**src/rtl/memory_access_stage.sv**
```systemverilog
// memory_access_stage
// -------------------
// RV64 memory stage placed directly after execute. Loads and stores go out over
// a valid/ready data-memory port. Load data is aligned to bit 0 and sign- or
// zero-extended to 64 bits. Non-memory instructions pass straight through to
// writeback one cycle later.
//
// Ports
//   clk, reset          clock; synchronous active-high reset
//   mem_enable          execute result valid (only sampled while idle)
//   alu_result          effective address, or writeback value for non-memory ops
//   store_data          rs2 contents
//   is_load, is_store   memory operation kind
//   funct3              access size/sign (B, H, W, D, BU, HU, WU)
//   rd_in, reg_write_in destination register and its write enable
//   dmem_req_*          request channel (valid/ready, 8-byte-aligned address,
//                       write enable, lane-shifted write data, byte strobes)
//   dmem_resp_*         response channel (load data or store acknowledgement)
//   wb_*                one-cycle writeback packet for the register file
//   busy                stage is occupied; upstream must hold
//   misaligned_fault    pulses with wb_valid for misaligned or illegal accesses

module memory_access_stage #(
  parameter int ADDR_W = 64,
  parameter int DATA_W = 64
) (
  input  logic              clk,
  input  logic              reset,
  input  logic              mem_enable,
  input  logic [63:0]       alu_result,
  input  logic [DATA_W-1:0] store_data,
  input  logic              is_load,
  input  logic              is_store,
  input  logic [2:0]        funct3,
  input  logic [4:0]        rd_in,
  input  logic              reg_write_in,
  output logic              dmem_req_valid,
  input  logic              dmem_req_ready,
  output logic [ADDR_W-1:0] dmem_addr,
  output logic              dmem_we,
  output logic [DATA_W-1:0] dmem_wdata,
  output logic [7:0]        dmem_wstrb,
  input  logic              dmem_resp_valid,
  input  logic [DATA_W-1:0] dmem_resp_data,
  output logic              wb_valid,
  output logic [DATA_W-1:0] wb_data,
  output logic [4:0]        wb_rd,
  output logic              wb_reg_write,
  output logic              busy,
  output logic              misaligned_fault
);

  typedef enum logic [1:0] {
    IDLE = 2'd0,
    REQ  = 2'd1,
    RESP = 2'd2,
    DONE = 2'd3
  } state_t;

  state_t state, next_state;

  logic              accept;
  logic              is_mem;
  logic              aligned;
  logic              issue_req;
  logic [2:0]        lane;
  logic [7:0]        store_strb;
  logic [DATA_W-1:0] store_shifted;

  logic [2:0]        funct3_q;
  logic [2:0]        lane_q;
  logic [4:0]        rd_q;
  logic              reg_write_q;
  logic              is_store_q;

  logic [DATA_W-1:0] load_shifted;
  logic [DATA_W-1:0] load_value;

  assign accept    = (state == IDLE) && mem_enable;
  assign is_mem    = is_load | is_store;
  assign issue_req = accept && is_mem && aligned;
  assign lane      = alu_result[2:0];

  // Natural-alignment check on the incoming address. funct3=111 is not a legal
  // access size, so it is reported as misaligned and never reaches memory.
  always_comb begin
    aligned = 1'b0;
    case (funct3)
      3'b000, 3'b100: aligned = 1'b1;
      3'b001, 3'b101: aligned = (alu_result[0] == 1'b0);
      3'b010, 3'b110: aligned = (alu_result[1:0] == 2'b00);
      3'b011:         aligned = (alu_result[2:0] == 3'b000);
      default:        aligned = 1'b0;
    endcase
  end

  // Store encoding: the low two funct3 bits give the access size. Because the
  // access is already known to be aligned, the shifted strobe never spills
  // past lane 7.
  always_comb begin
    store_strb = 8'h00;
    case (funct3[1:0])
      2'b00:   store_strb = 8'b0000_0001 << lane;
      2'b01:   store_strb = 8'b0000_0011 << lane;
      2'b10:   store_strb = 8'b0000_1111 << lane;
      default: store_strb = 8'hFF;
    endcase
  end

  assign store_shifted = store_data << {lane, 3'b000};

  // Load extraction: move the addressed bytes down to bit 0, then extend
  // them according to the latched size/sign code.
  assign load_shifted = dmem_resp_data >> {lane_q, 3'b000};

  always_comb begin
    load_value = load_shifted;
    case (funct3_q)
      3'b000:  load_value = {{(DATA_W-8){load_shifted[7]}},   load_shifted[7:0]};
      3'b001:  load_value = {{(DATA_W-16){load_shifted[15]}}, load_shifted[15:0]};
      3'b010:  load_value = {{(DATA_W-32){load_shifted[31]}}, load_shifted[31:0]};
      3'b100:  load_value = {{(DATA_W-8){1'b0}},  load_shifted[7:0]};
      3'b101:  load_value = {{(DATA_W-16){1'b0}}, load_shifted[15:0]};
      3'b110:  load_value = {{(DATA_W-32){1'b0}}, load_shifted[31:0]};
      default: load_value = load_shifted;
    endcase
  end

  // State register.
  always_ff @(posedge clk) begin
    if (reset) begin
      state <= IDLE;
    end else begin
      state <= next_state;
    end
  end

  // Next-state logic and state-decoded outputs. A response arriving in the
  // same cycle as the request handshake is deliberately not looked at: the
  // response is only sampled in RESP.
  always_comb begin
    next_state     = state;
    dmem_req_valid = 1'b0;
    wb_valid       = 1'b0;
    busy           = (state != IDLE);
    case (state)
      IDLE: begin
        if (mem_enable) begin
          next_state = (is_mem && aligned) ? REQ : DONE;
        end
      end
      REQ: begin
        dmem_req_valid = 1'b1;
        if (dmem_req_ready) begin
          next_state = RESP;
        end
      end
      RESP: begin
        if (dmem_resp_valid) begin
          next_state = DONE;
        end
      end
      DONE: begin
        wb_valid   = 1'b1;
        next_state = IDLE;
      end
      default: next_state = IDLE;
    endcase
  end

  // Request payload is loaded once when the access is accepted and is held
  // untouched while REQ waits for ready, then cleared after the handshake.
  always_ff @(posedge clk) begin
    if (reset) begin
      dmem_addr  <= '0;
      dmem_we    <= 1'b0;
      dmem_wdata <= '0;
      dmem_wstrb <= 8'h00;
    end else if (issue_req) begin
      dmem_addr  <= {alu_result[ADDR_W-1:3], 3'b000};
      dmem_we    <= is_store;
      dmem_wdata <= is_store ? store_shifted : '0;
      dmem_wstrb <= is_store ? store_strb : 8'h00;
    end else if ((state == REQ) && dmem_req_ready) begin
      dmem_addr  <= '0;
      dmem_we    <= 1'b0;
      dmem_wdata <= '0;
      dmem_wstrb <= 8'h00;
    end
  end

  // Instruction context needed after the request has gone out.
  always_ff @(posedge clk) begin
    if (reset) begin
      funct3_q    <= 3'b000;
      lane_q      <= 3'b000;
      rd_q        <= 5'd0;
      reg_write_q <= 1'b0;
      is_store_q  <= 1'b0;
    end else if (accept) begin
      funct3_q    <= funct3;
      lane_q      <= lane;
      rd_q        <= rd_in;
      reg_write_q <= reg_write_in;
      is_store_q  <= is_store;
    end
  end

  // Writeback packet. It is formed on the cycle that enters DONE and cleared
  // when DONE is left, so these outputs read as zero outside the pulse.
  always_ff @(posedge clk) begin
    if (reset) begin
      wb_data          <= '0;
      wb_rd            <= 5'd0;
      wb_reg_write     <= 1'b0;
      misaligned_fault <= 1'b0;
    end else if (accept && !is_mem) begin
      wb_data          <= alu_result[DATA_W-1:0];
      wb_rd            <= rd_in;
      wb_reg_write     <= reg_write_in;
      misaligned_fault <= 1'b0;
    end else if (accept && !aligned) begin
      wb_data          <= '0;
      wb_rd            <= rd_in;
      wb_reg_write     <= 1'b0;
      misaligned_fault <= 1'b1;
    end else if ((state == RESP) && dmem_resp_valid) begin
      wb_data          <= is_store_q ? '0 : load_value;
      wb_rd            <= rd_q;
      wb_reg_write     <= reg_write_q && !is_store_q;
      misaligned_fault <= 1'b0;
    end else if (state == DONE) begin
      wb_data          <= '0;
      wb_rd            <= 5'd0;
      wb_reg_write     <= 1'b0;
      misaligned_fault <= 1'b0;
    end
  end

endmodule

```
**config.mk**
```make
export PLATFORM = asap7
export DESIGN_NAME = memory_access_stage
export DESIGN_NICKNAME = d
export VERILOG_FILES = /design/src/rtl/memory_access_stage.sv
export SDC_FILE = /design/constraint.sdc
export NUM_CORES = 1
export LEC_CHECK = 0
export ABC_AREA = 1
export BUFFER_PORTS_ARGS = -buffer_cell BUFx4_ASAP7_75t_R
export CAP_MARGIN = 20
export CORE_MARGIN = 1
export CORE_UTILIZATION = 56
export CORNER = TC
export DETAILED_ROUTE_END_ITERATION = 6
export PLACE_DENSITY = 0.89
export SYNTH_ARGS = -nofsm -noshare
export SYNTH_HDL_FRONTEND = slang
export SYNTH_SLANG_ARGS = --single-unit
```
**constraint.sdc**
```tcl
# times in ps, capacitances in fF
create_clock -name clk -period 346 [get_ports clk]
set_input_delay 17.3 -clock clk [delete_from_list [all_inputs] [get_ports clk]]
set_output_delay 17.3 -clock clk [all_outputs]
set_load 2 [all_outputs]
```
## Word level (Yosys, flattened, before mapping)

Cells that the tools add are included.

- Flip-flop bits (word level): 220
- Output and inout port bits: 211
- Word-level logic and storage cells: 102

- Equality and inequality tests: 19
- Shifts and indexed selects: 5
- Muxes and demuxes: 35
- Bitwise logic cells: 2
- Reduce and logical (&&, ||, !) cells: 27

Operator list:

| operator | number |
|---|---|
| $mux 64 | 10 |
| $pmux 64 s6 | 1 |
| $shl 64x6->64 | 1 |
| $shr 64x6->64 | 1 |
| $mux 8 | 3 |
| $pmux 8 s3 | 1 |
| $mux 5 | 4 |
| $eq 3x3->1 const B | 6 |
| $mux 1 | 10 |
| $eq 3x2->1 const B | 3 |
| $logic_and 1x1->1 | 9 |
| $logic_not 3->1 | 3 |
| $mux 2 | 4 |
| $pmux 2 s4 | 1 |
| $reduce_or 2->1 | 4 |
| $shl 1x3->8 const A | 1 |
| $shl 2x3->8 const A | 1 |
| $shl 4x3->8 const A | 1 |
| $eq 2x2->1 const B | 3 |
| $eq 3x1->1 const B | 2 |
| $logic_not 2->1 | 3 |
| $ne 2x2->1 const B | 3 |
| $eq 2x1->1 const B | 2 |
| $pmux 1 s4 | 1 |
| other kinds (7) | 10 |

## Longest topological paths before layout

Gate-level depths: netlist (run 1).

- Word-level depth: 7
- Mapped depth: 12

## Least setup slack after synthesis (run 1)

OpenSTA, ideal clock, no wires.

- Kind: flip-flop to flip-flop
- From: register state[1]
- To: register wb_data[43]
- Setup time: 21.5 ps
- Data arrival time: 278.3 ps
- Required time: 324.5 ps
- Path slack: 46.2 ps
- Stages on the path, launching flop included: 10
- Buffers on the path: 4
- Period minus slack after synthesis: 299.8 ps
- Path through: DFFHQNx1 INVx1 AND3x1 BUFx3 AND2x2 BUFx2 BUFx3 BUFx6f OAI21x1 AOI21x1

- Cells in the longest elaborated chain, start to end: 5
- Elaborated cells on any way between the ends: 11
- Classes of those cells: eq/ne (2); mux (3); reduce/logical (6)

Ends and longest elaborated chain:

| item | RTL line | source |
|---|---|---|
| from (decl) | 60 | `state_t state, next_state;` |
| from (signal assigned) | 134 | `state <= next_state;` |
| $eq 2x2->1 / $logic_not 2->1 (equally long branches) | 227, 79 |  |
| $logic_and 1x1->1, on equally long branches | 227, 79 |  |
| $mux 64 / $logic_and 1x1->1 (equally long branches) | 227, 222 |  |
| $mux 64 | 222 | `end else if (accept && !aligned) begin` |
| $mux 64 | 217 | `end else if (accept && !is_mem) begin` |
| to (signal assigned) | 218 | `wb_data <= alu_result[DATA_W-1:0];` |
| to (signal assigned) | 228 | `wb_data <= is_store_q ? '0 : load_value;` |
| to (decl) | 46 | `output logic [DATA_W-1:0] wb_data,` |

Several ways; a longest one is shown, not always the timed one.
A chain may end at the register's enable or synchronous reset.

## Worst setup path in the final report (run 1)

- From: register state[0]
- To: register wb_data[42]

Same word-level chain as after synthesis.

==> reports/summary.txt, run 1 <==
Relative slew slack: 0.102
Distinct cells, synth: 30
Hold Crit Class: in2reg
DR iter-0 viols: 478
Vias in the first global route: 20226
Hold Violations, Final: 0
Htree depth: 1
Antenna Cells: 0
Max-cap viol count: 0
Critical Path Sink Type: flop
Status: complete, but fails checks
Post-route minimum period: 352 ps
R2R Setup Slk: -6 ps
Synth warn: 1
Final core occ: 0.771
Core area: 390 um2
Worst R2R End: wb_data[42]
Die width: 21.8 um
RSZ-0062 raised after global routing: no
Crit-path max FO: 65
Top FF cell, synth: DFFHQNx1
Mapped cell area: 220 um2
First-pass GRT wire length: 10.9 mm
Finished Layout Cells: 2925
Lkg Pwr: 313 nW
Setup Viol. Count Final: 7
CTS sink count: 220
Fillers: 1488
CTS tree: built
Pwr dens: 8330 nW/um2
CP Class: reg2reg
DRT antenna net count: 0
Sequential fraction of the synthesis area: 0.291
Die ar.: 477 um2
Violated checks: negative setup slack
Drt drc: 0
Vias: 21402
Clk Latency, worst-skew pair: 105 ps
Peak VDD IR: 3840 uV
GP Congestion: 0.609
Syn Inst Count: 1973
Seq cells post-synth: 220
Port buffer count: 415
I/O Pins: 419
Wire per inst: 2.50 um
Die Y: 21.8 um
Layout Nets: 2966
Total Wirelength: 7.31 mm
Critical Path AT: 445 ps
Clock Skew: 10.3 ps
Tcrit/Tclk final: 1.02
Placed insts: 2427
Final Slew Violations: 0
Overall Global Routing Usage: 0.179
Ys async rst share: 0
Final HPWL DP: 4.75 mm
Clk root buf: BUFx4
Clock tree buffer depth: 3
Maximum clock rate: 2840 MHz
Clock-pin slew on the worst setup and hold paths: 17 ps
Critical Path RT: 439 ps
Total grt overflow: 0
Worst slew pin tran: 287 ps
Initial Utilization: 0.565
Hold Path Sink: is_store_q
Min-delay src: mem_enable
Reg2reg start: state[0]
Largest net degree at the start of global routing: 84
R2R cell count: 8
Share of cells above drive strength 1: 0.471
Worst setup margin: -6.05 ps
# rows: 73
Synth-to-Final Area Change: 36.4%
Element type at the critical path start: flop
Num CTS Buffers: 28
Total Power Consumption: 2.50 mW
Avg Cell Area, Syn: 0.112 um2
Hold Path Depth: 5
DRT Pass-1 Iters: 4
Vias per inst: 7.32
## stage by stage
step / worst slack [ps] / setup TNS [ps] / cell area (um2) / hold slack (ps)
6_report: -6.05 / -9.59 / 300 / 3.11
5_1_grt: 1.41 / 0 / 300 / 0.507
4_1_cts: 1.78 / 0 / 299 / 0.0238
3_5_place_dp: 23.5 / 0 / 260 / 50.6
3_3_place_gp: 29.9 / 0 / 260 / 50.2
2_1_floorplan: 46.2 / 0 / 220 / 23.6
## cells by family (layout without fill, tap and decap cells)
| kind of cell | count (synthesis) | after routing | share of synthesized area |
|---|---|---|---|
| AOI/OAI and AO/OA | 713 | 713 | 0.354 |
| and+or+nand+nor | 584 | 584 | 0.236 |
| buffers and inverters | 455 | 1259 | 0.119 |
| DFF | 220 | 220 | 0.291 |
| other | 1 | 3 | 0.000199 |
## synthesized netlist by cell type (8+ instances only)
| cell type | instances | area (um2) |
|---|---|---|
| INVx1 | 289 | 12.6 |
| AOI21x1 | 225 | 26.2 |
| DFFHQNx1 | 220 | 64.2 |
| OA21x2 | 196 | 20.0 |
| NOR2x1 | 165 | 14.4 |
| NAND2x1 | 139 | 12.2 |
| AND2x2 | 131 | 11.5 |
| BUFx2 | 129 | 9.40 |
| OAI21x1 | 127 | 14.8 |
| AO21x1 | 124 | 10.8 |
| AND3x1 | 114 | 9.97 |
| AOI22x1 | 18 | 2.62 |
| BUFx6f | 18 | 2.62 |
| BUFx3 | 10 | 0.875 |
| AO22x1 | 8 | 1.05 |
## repair_timing
action,in CTS,in global routing
endpoints found under the setup margin,0,37
setup buffers,0,4
hold endpoints to repair,203,4
gates resized for setup,0,6
hold buffers,438,4
## final cells by class
cell class              count  area [um2]  share of cell area
flip-flops and latches    220        64.2               0.214
repair buffers            912        81.0               0.270
well taps                 146        4.26              0.0142
clock buffers              49        7.60              0.0253
clock inverters             2       0.146            0.000486
multi-input cells        1297         130               0.432
inverters                 296        13.1              0.0436
tie cells                   3       0.131            0.000437
## worst max path at each step
| stage | end | slack (ps) | start | depth (start not counted) |
|---|---|---|---|---|
| 3_3_place_gp | wb_data[4] | 30 | lane_q[0] | 7 |
| 2_1_floorplan | wb_data[43] | 46 | state[1] | 9 |
| 4_1_cts | wb_data[40] | 2 | lane_q[0] | 9 |
| 3_5_place_dp | wb_data[4] | 23 | lane_q[0] | 7 |
| 5_1_grt | wb_data[56] | 1 | lane_q[0] | 10 |
| 6_report | wb_data[42] | -6 | state[0] | 8 |
## worst max-delay path, stage by stage, from the launching register on
cell and delay (ps):
DFFHQNx1 55, BUFx3 29, AO21x1 22, INVx1 37, AOI21x1 27, BUFx10 41
AOI21x1 36, AOI21x1 17, BUFx2 31
## sequential cells by signal, indices dropped and copies added, names as in the netlist
name / flops
wb_reg_write: 1
dmem_wstrb: 8
dmem_addr: 61
state: 2
lane_q: 3
is_store_q: 1
rd_q: 5
funct3_q: 3
wb_data: 64
dmem_we: 1
misaligned_fault: 1
reg_write_q: 1
wb_rd: 5
dmem_wdata: 64
## layer usage
metal / vias to the layer above / track usage / part of all wire / wire, um
M5: 2 / 0.0569 / 0.053 / 386
M6: 0 / 0 / 0.00041 / 3
M3: 1896 / 0.407 / 0.53 / 3880
M1: 7961 / - / - / -
M2: 11216 / 0.347 / 0.28 / 2020
M4: 327 / 0.0548 / 0.14 / 1020
M7: - / 0 / 0 / 0
## where the power goes
group / switching (mW) / internal [mW] / leakage [nW] / total (mW)
registers: 0.0234 / 0.826 / 48.7 / 0.849
clock network: 0.296 / 0.413 / 10.3 / 0.710
logic: 0.532 / 0.410 / 254 / 0.942
## cell usage in the layout (no fill, tap or decap), types with 25 or more instances in the layout
master	count
DFFHQNx1	218
BUFx2	452
BUFx3	32
OAI21x1	127
AO21x1	124
INVx1	288
AND3x1	114
AND2x2	131
NAND2x1	139
NOR2x1	165
BUFx8	25
BUFx4	417
OA21x2	196
AOI21x1	225
(Power assumes the default switching activity.)
==> run 2, diff against run 1 <==
Settings changed: CELL_PAD_IN_SITES_DETAIL_PLACEMENT set to 1, CELL_PAD_IN_SITES_GLOBAL_PLACEMENT set to 2, CORE_UTILIZATION 56 to 33, PLACE_DENSITY 0.89 to 0.87, SETUP_SLACK_MARGIN set to 30.0.
==> reports/summary.txt, run 2 (same netlist as run 1, synthesis figures left out) <==
CTS sink count: 220 (unchanged)
DRT Pass-1 Iters: 3 (was 4)
Port buffer count: 415 (unchanged)
Crit-path max FO: 66 (was 65)
Element type at the critical path start: flop (unchanged)
Maximum clock rate: 3060 MHz (was 2840 MHz)
GP Congestion: 0.573 (was 0.609)
Status: finished clean (was complete, but fails checks)
First-pass GRT wire length: 11.1 mm (was 10.9 mm)
R2R Setup Slk: 19 ps (was -6 ps)
Final HPWL DP: 5.75 mm (was 4.75 mm)
Crit path cell chain: AND2x4 > NAND2x1 > BUFx6f > NOR2x1 > BUFx12 > AND2x4 > AOI21x1 > AOI21x1 (was BUFx3 > AO21x1 > INVx1 > AOI21x1 > BUFx10 > AOI21x1 > AOI21x1 > BUFx2)
Htree depth: 1 (unchanged)
Die width: 27.8 um (was 21.8 um)
Wire per inst: 2.76 um (was 2.50 um)
Dpl cell area: 263 um2 (was 260 um2)
I/O Pins: 419 (unchanged)
Worst slew pin tran: 222 ps (was 287 ps)
Sw Ratio: 0.349 (was 0.340)
CP max stage cell: DFFHQNx2 (was DFFHQNx1)
Setup Viol. Count Final: 0 (was 7)
R2R cell count: 8 (unchanged)
Initial Utilization: 0.333 (was 0.565)
Core area: 661 um2 (was 390 um2)
Total Wirelength: 7.62 mm (was 7.31 mm)
DR iter-0 viols: 239 (was 478)
Post-route minimum period: 327 ps (was 352 ps)
CP Class: reg2reg (unchanged)
Vias: 19309 (was 21402)
Final setup TNS: 0 ps (was -9.59 ps)
Fillers: 4462 (was 1488)
Overall Global Routing Usage: 0.116 (was 0.179)
Die Y: 27.8 um (was 21.8 um)
CP peak stage delay: 69 ps (was 55 ps)
Clk Latency, worst-skew pair: 87 ps (was 105 ps)
RSZ-0062 raised after global routing: yes (was no)
Relative slew slack: 0.306 (was 0.102)
Largest registers: dmem_wdata x64, wb_data x64, dmem_addr x61 (unchanged)
Layout Nets: 2726 (was 2966)
Clock Skew: 7.94 ps (was 10.3 ps)
Multi-input gate area: 132 um2 (was 130 um2)
Critical Path RT: 419 ps (was 439 ps)
Worst R2R End: wb_data[55] (was wb_data[42])
Peak VDD IR: 3980 uV (was 3840 uV)
Clock tree buffer depth: 3 (unchanged)
Pre-CTS WS: 19.6 ps (was 23.5 ps)
Drt drc: 0 (unchanged)
Critical Path AT: 399 ps (was 445 ps)
Clk pwr share: 0.275 (was 0.284)
Tcrit/Tclk final: 0.944 (was 1.02)
DRT antenna net count: 0 (unchanged)
Setup crit start: state[0] (unchanged)
Max-cap viol count: 0 (unchanged)
Worst Setup EP: wb_data[55] (was wb_data[42])
Final Slew Violations: 0 (unchanged)
Sequential share of power: 0.344 (was 0.340)
Antenna Cells: 0 (unchanged)
Synth-to-Final Area Change: 31.2% (was 36.4%)
Vias in the first global route: 18901 (was 20226)
Fin area: 289 um2 (was 300 um2)
Most frequent cells in the layout: BUFx4, INVx1, AOI21x1 (was BUFx2, BUFx4, INVx1)
Vias per inst: 6.98 (was 7.32)
Share of cells above drive strength 1: 0.424 (was 0.471)
Critical Path Sink Type: flop (unchanged)
Total grt overflow: 0 (unchanged)
# rows: 95 (was 73)
Register area: 64.2 um2 (about the same)
Commonest non-fill, non-tap cell in the layout: BUFx4 (was BUFx2)
Largest net degree at the start of global routing: 109 (was 84)
Worst setup margin: 19.3 ps (was -6.05 ps)
Clock-pin slew on the worst setup and hold paths: 17 ps (about the same)
Sw power: 861 uW (was 851 uW)
Lkg Pwr: 297 nW (was 313 nW)
Pwr dens: 8540 nW/um2 (was 8330 nW/um2)
Reg2reg start: state[0] (unchanged)
Clk root buf: BUFx8 (was BUFx4)
Hold Crit Class: in2reg (unchanged)
Comb power frac: 0.380 (was 0.377)
CTS tree: built (unchanged)
Num CTS Buffers: 16 (was 28)
Int Power: 1.61 mW (was 1.65 mW)
Die ar.: 775 um2 (was 477 um2)
Hold Violations, Final: 0 (unchanged)
Total Power Consumption: 2.47 mW (was 2.50 mW)
[run 2: cell count changes in the layout (fill, tap and decap cells not counted), moves of 9 or more]
cell	change
NOR2x1	-9
AND2x2	-15
NOR2x2	+9
BUFx3	+19
BUFx8	-22
BUFx2	-263
AND2x4	+15
BUFx16f	+15
[run 2: cell type report]
cell class / instances / share of cell area
sequential: 220 / 0.222
multi-input combinational: 1297 / 0.455
clock inverter: 4 / 0.00308
inverter: 296 / 0.0453
clock buffer: 23 / 0.0207
tie: 3 / 0.000454
tap: 238 / 0.0240
timing repair buffer: 684 / 0.229
[run 2: through the flow]
stage / hold WS [ps] / utilization / instances
2_1_floorplan: 23.6 / - / 1975
6_report: 2.23 / 0.437 / 2765
3_3_place_gp: 50.7 / 0.398 / 2525
3_5_place_dp: 51.2 / 0.398 / 2525
5_1_grt: 0.251 / 0.437 / 2765
4_1_cts: 0.120 / 0.431 / 2743
[run 2: critical path: cells and delay by family, from the launching register on]
kind                   cells  cell delay (ps)
AOI/OAI and AO/OA          2               28
buffers and inverters      2               57
DFF                        1               69
and+or+nand+nor            4              108
[run 2: power by group through the flow]
stage | clock network (mW) | registers [mW] | logic [mW]
floorplan | 0 | 0.869 | 0.634
global placement | 0 | 0.877 | 0.841
detailed placement | 0 | 0.877 | 0.848
CTS | 0.690 | 0.850 | 0.899
global route | 0.712 | 0.850 | 0.980
finish | 0.680 | 0.849 | 0.939
[run 2: what timing repair did]
item / in CTS / in global routing
hold buffers: 184 / 2
gates cloned: 0 / 1
setup endpoints to repair: 63 / 114
pin swaps: 0 / 12
setup buffers: 7 / 18
hold endpoints to repair: 160 / 22
resized for setup: 6 / 44
[run 2: worst min-delay path by stage]
stage,startpoint,endpoint,slack [ps],depth (start not counted)
floorplan,rd_in[0],wb_rd[0],24,2
global placement,rd_in[0],wb_rd[0],51,3
detailed placement,rd_in[4],wb_rd[4],51,3
CTS,alu_result[8],wb_data[8],0.1,5
global route,alu_result[8],wb_data[8],0.3,5
finish,alu_result[8],wb_data[8],2,5
[run 2: metal layers]
| layer | vias up | global-route usage | routed length (um) |
|---|---|---|---|
| M2 | 10559 | 0.244 | 2770 |
| M1 | 7468 | - | - |
| M4 | 241 | 0.0426 | 783 |
| M5 | 2 | 0.0304 | 340 |
| M7 | - | 0 | 0 |
| M3 | 1039 | 0.244 | 3730 |
| M6 | 0 | 0 | 0 |
==> run 3, diff against run 2 <==
Settings changed: PLACE_DENSITY 0.87 to unset, PLACE_DENSITY_LB_ADDON set to 0.1.
==> reports/summary.txt, run 3 (same netlist as run 1, synthesis figures left out) <==
Status: finished clean (unchanged)
Initial Utilization: 0.333 (unchanged)
Crit-path max FO: 8 (was 66)
DR iter-0 viols: 313 (was 239)
Worst slew pin tran: 221 ps (was 222 ps)
Core area: 661 um2 (unchanged)
Hold Violations, Final: 0 (unchanged)
Vias: 19164 (was 19309)
Comb power frac: 0.391 (was 0.380)
Sw Ratio: 0.349 (about the same)
Die ar.: 775 um2 (unchanged)
Critical Path RT: 417 ps (was 419 ps)
Die Y: 27.8 um (unchanged)
Peak VDD IR: 4850 uV (was 3980 uV)
Clock Skew: 9.22 ps (was 7.94 ps)
Die width: 27.8 um (unchanged)
Setup Viol. Count Final: 0 (unchanged)
DRT Pass-1 Iters: 4 (was 3)
Layout Nets: 2743 (was 2726)
GP Congestion: 0.565 (was 0.573)
Total grt overflow: 0 (unchanged)
Clk pwr share: 0.265 (was 0.275)
Critical Path Sink Type: flop (unchanged)
# rows: 95 (unchanged)
Most used cell, CP: OAI21x1
DRT antenna net count: 0 (unchanged)
Largest registers: dmem_wdata x64, wb_data x64, dmem_addr x61 (unchanged)
Final Slew Violations: 0 (unchanged)
Largest net degree at the start of global routing: 79 (was 109)
Num CTS Buffers: 15 (was 16)
CTS tree: built (unchanged)
Placed insts: 2527 (was 2525)
I/O Pins: 419 (unchanged)
Sequential share of power: 0.344 (about the same)
Htree depth: 1 (unchanged)
Vias per inst: 6.89 (was 6.98)
CTS sink count: 220 (unchanged)
Element type at the critical path start: flop (unchanged)
Wire per inst: 2.73 um (was 2.76 um)
Fillers: 4535 (was 4462)
Sw power: 858 uW (was 861 uW)
Relative slew slack: 0.309 (was 0.306)
Clk root buf: BUFx8 (unchanged)
Antenna Cells: 0 (unchanged)
Final setup TNS: 0 ps (unchanged)
Clock tree buffer depth: 3 (unchanged)
First-pass GRT wire length: 11.0 mm (was 11.1 mm)
Port buffer count: 415 (unchanged)
Hold Crit Class: in2reg (unchanged)
Crit path cell chain: BUFx6f > AND2x2 > OAI21x1 > AOI21x1 > OAI21x1 > NAND3x2 > BUFx6f > BUFx16f > OAI21x1 > AOI21x1 (was AND2x4 > NAND2x1 > BUFx6f > NOR2x1 > BUFx12 > AND2x4 > AOI21x1 > AOI21x1)
Post-route minimum period: 324 ps (was 327 ps)
Pwr dens: 8480 nW/um2 (was 8540 nW/um2)
CP Class: reg2reg (unchanged)
CP peak stage delay: 73 ps (was 69 ps)
Final HPWL DP: 5.78 mm (was 5.75 mm)
Tcrit/Tclk final: 0.935 (was 0.944)
Finished Layout Cells: 2781 (was 2765)
Drt drc: 0 (unchanged)
Vias in the first global route: 18806 (was 18901)
RSZ-0062 raised after global routing: yes (unchanged)
Overall Global Routing Usage: 0.115 (was 0.116)
CP max stage cell: DFFHQNx3 (was DFFHQNx2)
Maximum clock rate: 3090 MHz (was 3060 MHz)
Total Wirelength: 7.60 mm (was 7.62 mm)
Critical Path AT: 394 ps (was 399 ps)
Share of cells above drive strength 1: 0.425 (was 0.424)
Synth-to-Final Area Change: 31.6% (was 31.2%)
Max-cap viol count: 0 (unchanged)
Clock-pin slew on the worst setup and hold paths: 19 ps (was 17 ps)
R2R Setup Slk: 22 ps (was 19 ps)
Int Power: 1.60 mW (was 1.61 mW)
Most frequent cells in the layout: BUFx4, INVx1, AOI21x1 (unchanged)
Lkg Pwr: 299 nW (was 297 nW)
Commonest non-fill, non-tap cell in the layout: BUFx4 (unchanged)
Clk Latency, worst-skew pair: 88 ps (was 87 ps)
[run 3: area by class of cell]
cell class	count	area (um2)	share of cell area
Multi-Input combinational cell	1297	130	0.450
Timing Repair Buffer	702	68.6	0.237
Sequential cell	220	64.2	0.222
Inverter	296	13.2	0.0454
Tap cell	238	6.94	0.0240
Clock buffer	21	5.53	0.0191
Clock inverter	4	0.700	0.00242
Tie cell	3	0.131	0.000453
[run 3: what timing repair did]
| item | 4_1_cts | 5_1_grt |
|---|---|---|
| gates resized for setup | 5 | 25 |
| pin swaps | 0 | 52 |
| setup buffers | 4 | 15 |
| hold buffers | 204 | 1 |
| cloned | 0 | 5 |
| hold endpoints to repair | 164 | 1 |
| setup endpoints to repair | 54 | 129 |
[run 3: through the flow]
| step | cell area [um2] | util | setup slack [ps] | hold WS (ps) | power [mW] |
|---|---|---|---|---|---|
| 6_report | 290 | 0.439 | 22.4 | 4.41 | 2.46 |
| 5_1_grt | 290 | 0.439 | 15.7 | 1.45 | 2.53 |
| 4_1_cts | 286 | 0.433 | 25.4 | 0.0794 | 2.42 |
| 3_5_place_dp | 264 | 0.400 | 13.2 | 47.1 | 1.73 |
| 3_3_place_gp | 264 | 0.400 | 16.4 | 46.9 | 1.73 |
| 2_1_floorplan | 220 | - | 46.2 | 23.6 | 1.50 |
[run 3: routing by layer]
layer  part of all wire  GRT usage  wire (um)  vias up
M7              0.00066          0          5        -
M6                    0          0          0        2
M5                0.052     0.0353        393        2
M4                0.076     0.0322        576      270
M3                 0.51      0.256       3920      863
M2                 0.36      0.233       2710    10526
M1                    -          -          -     7501
[run 3: power groups by stage]
stage               combinational [mW]  sequential (mW)  clock (mW)
detailed placement               0.856            0.875           0
CTS                              0.907            0.847       0.661
global route                      1.00            0.845       0.681
floorplan                        0.634            0.869           0
global placement                 0.852            0.875           0
finish                           0.960            0.846       0.652
[run 3: worst paths after layout]
| kind | startpoint | endpoint | depth (start not counted) |
|---|---|---|---|
| worst max-delay path | lane_q[0] | wb_data[54] | 10 |
| worst max register to register | lane_q[0] | wb_data[54] | 10 |
| worst min register to register | wb_data[0] | wb_data[0] | 3 |
| worst min-delay path | store_data[2] | dmem_wdata[34] | 6 |
[run 3: critical path, delay by kind of cell (launching register included)]
kind	cells	cell delay, ps
buffers and inverters	3	75
AO/OA/AOI/OAI	5	105
AND/OR/NAND/NOR	2	50
flip-flops	1	73
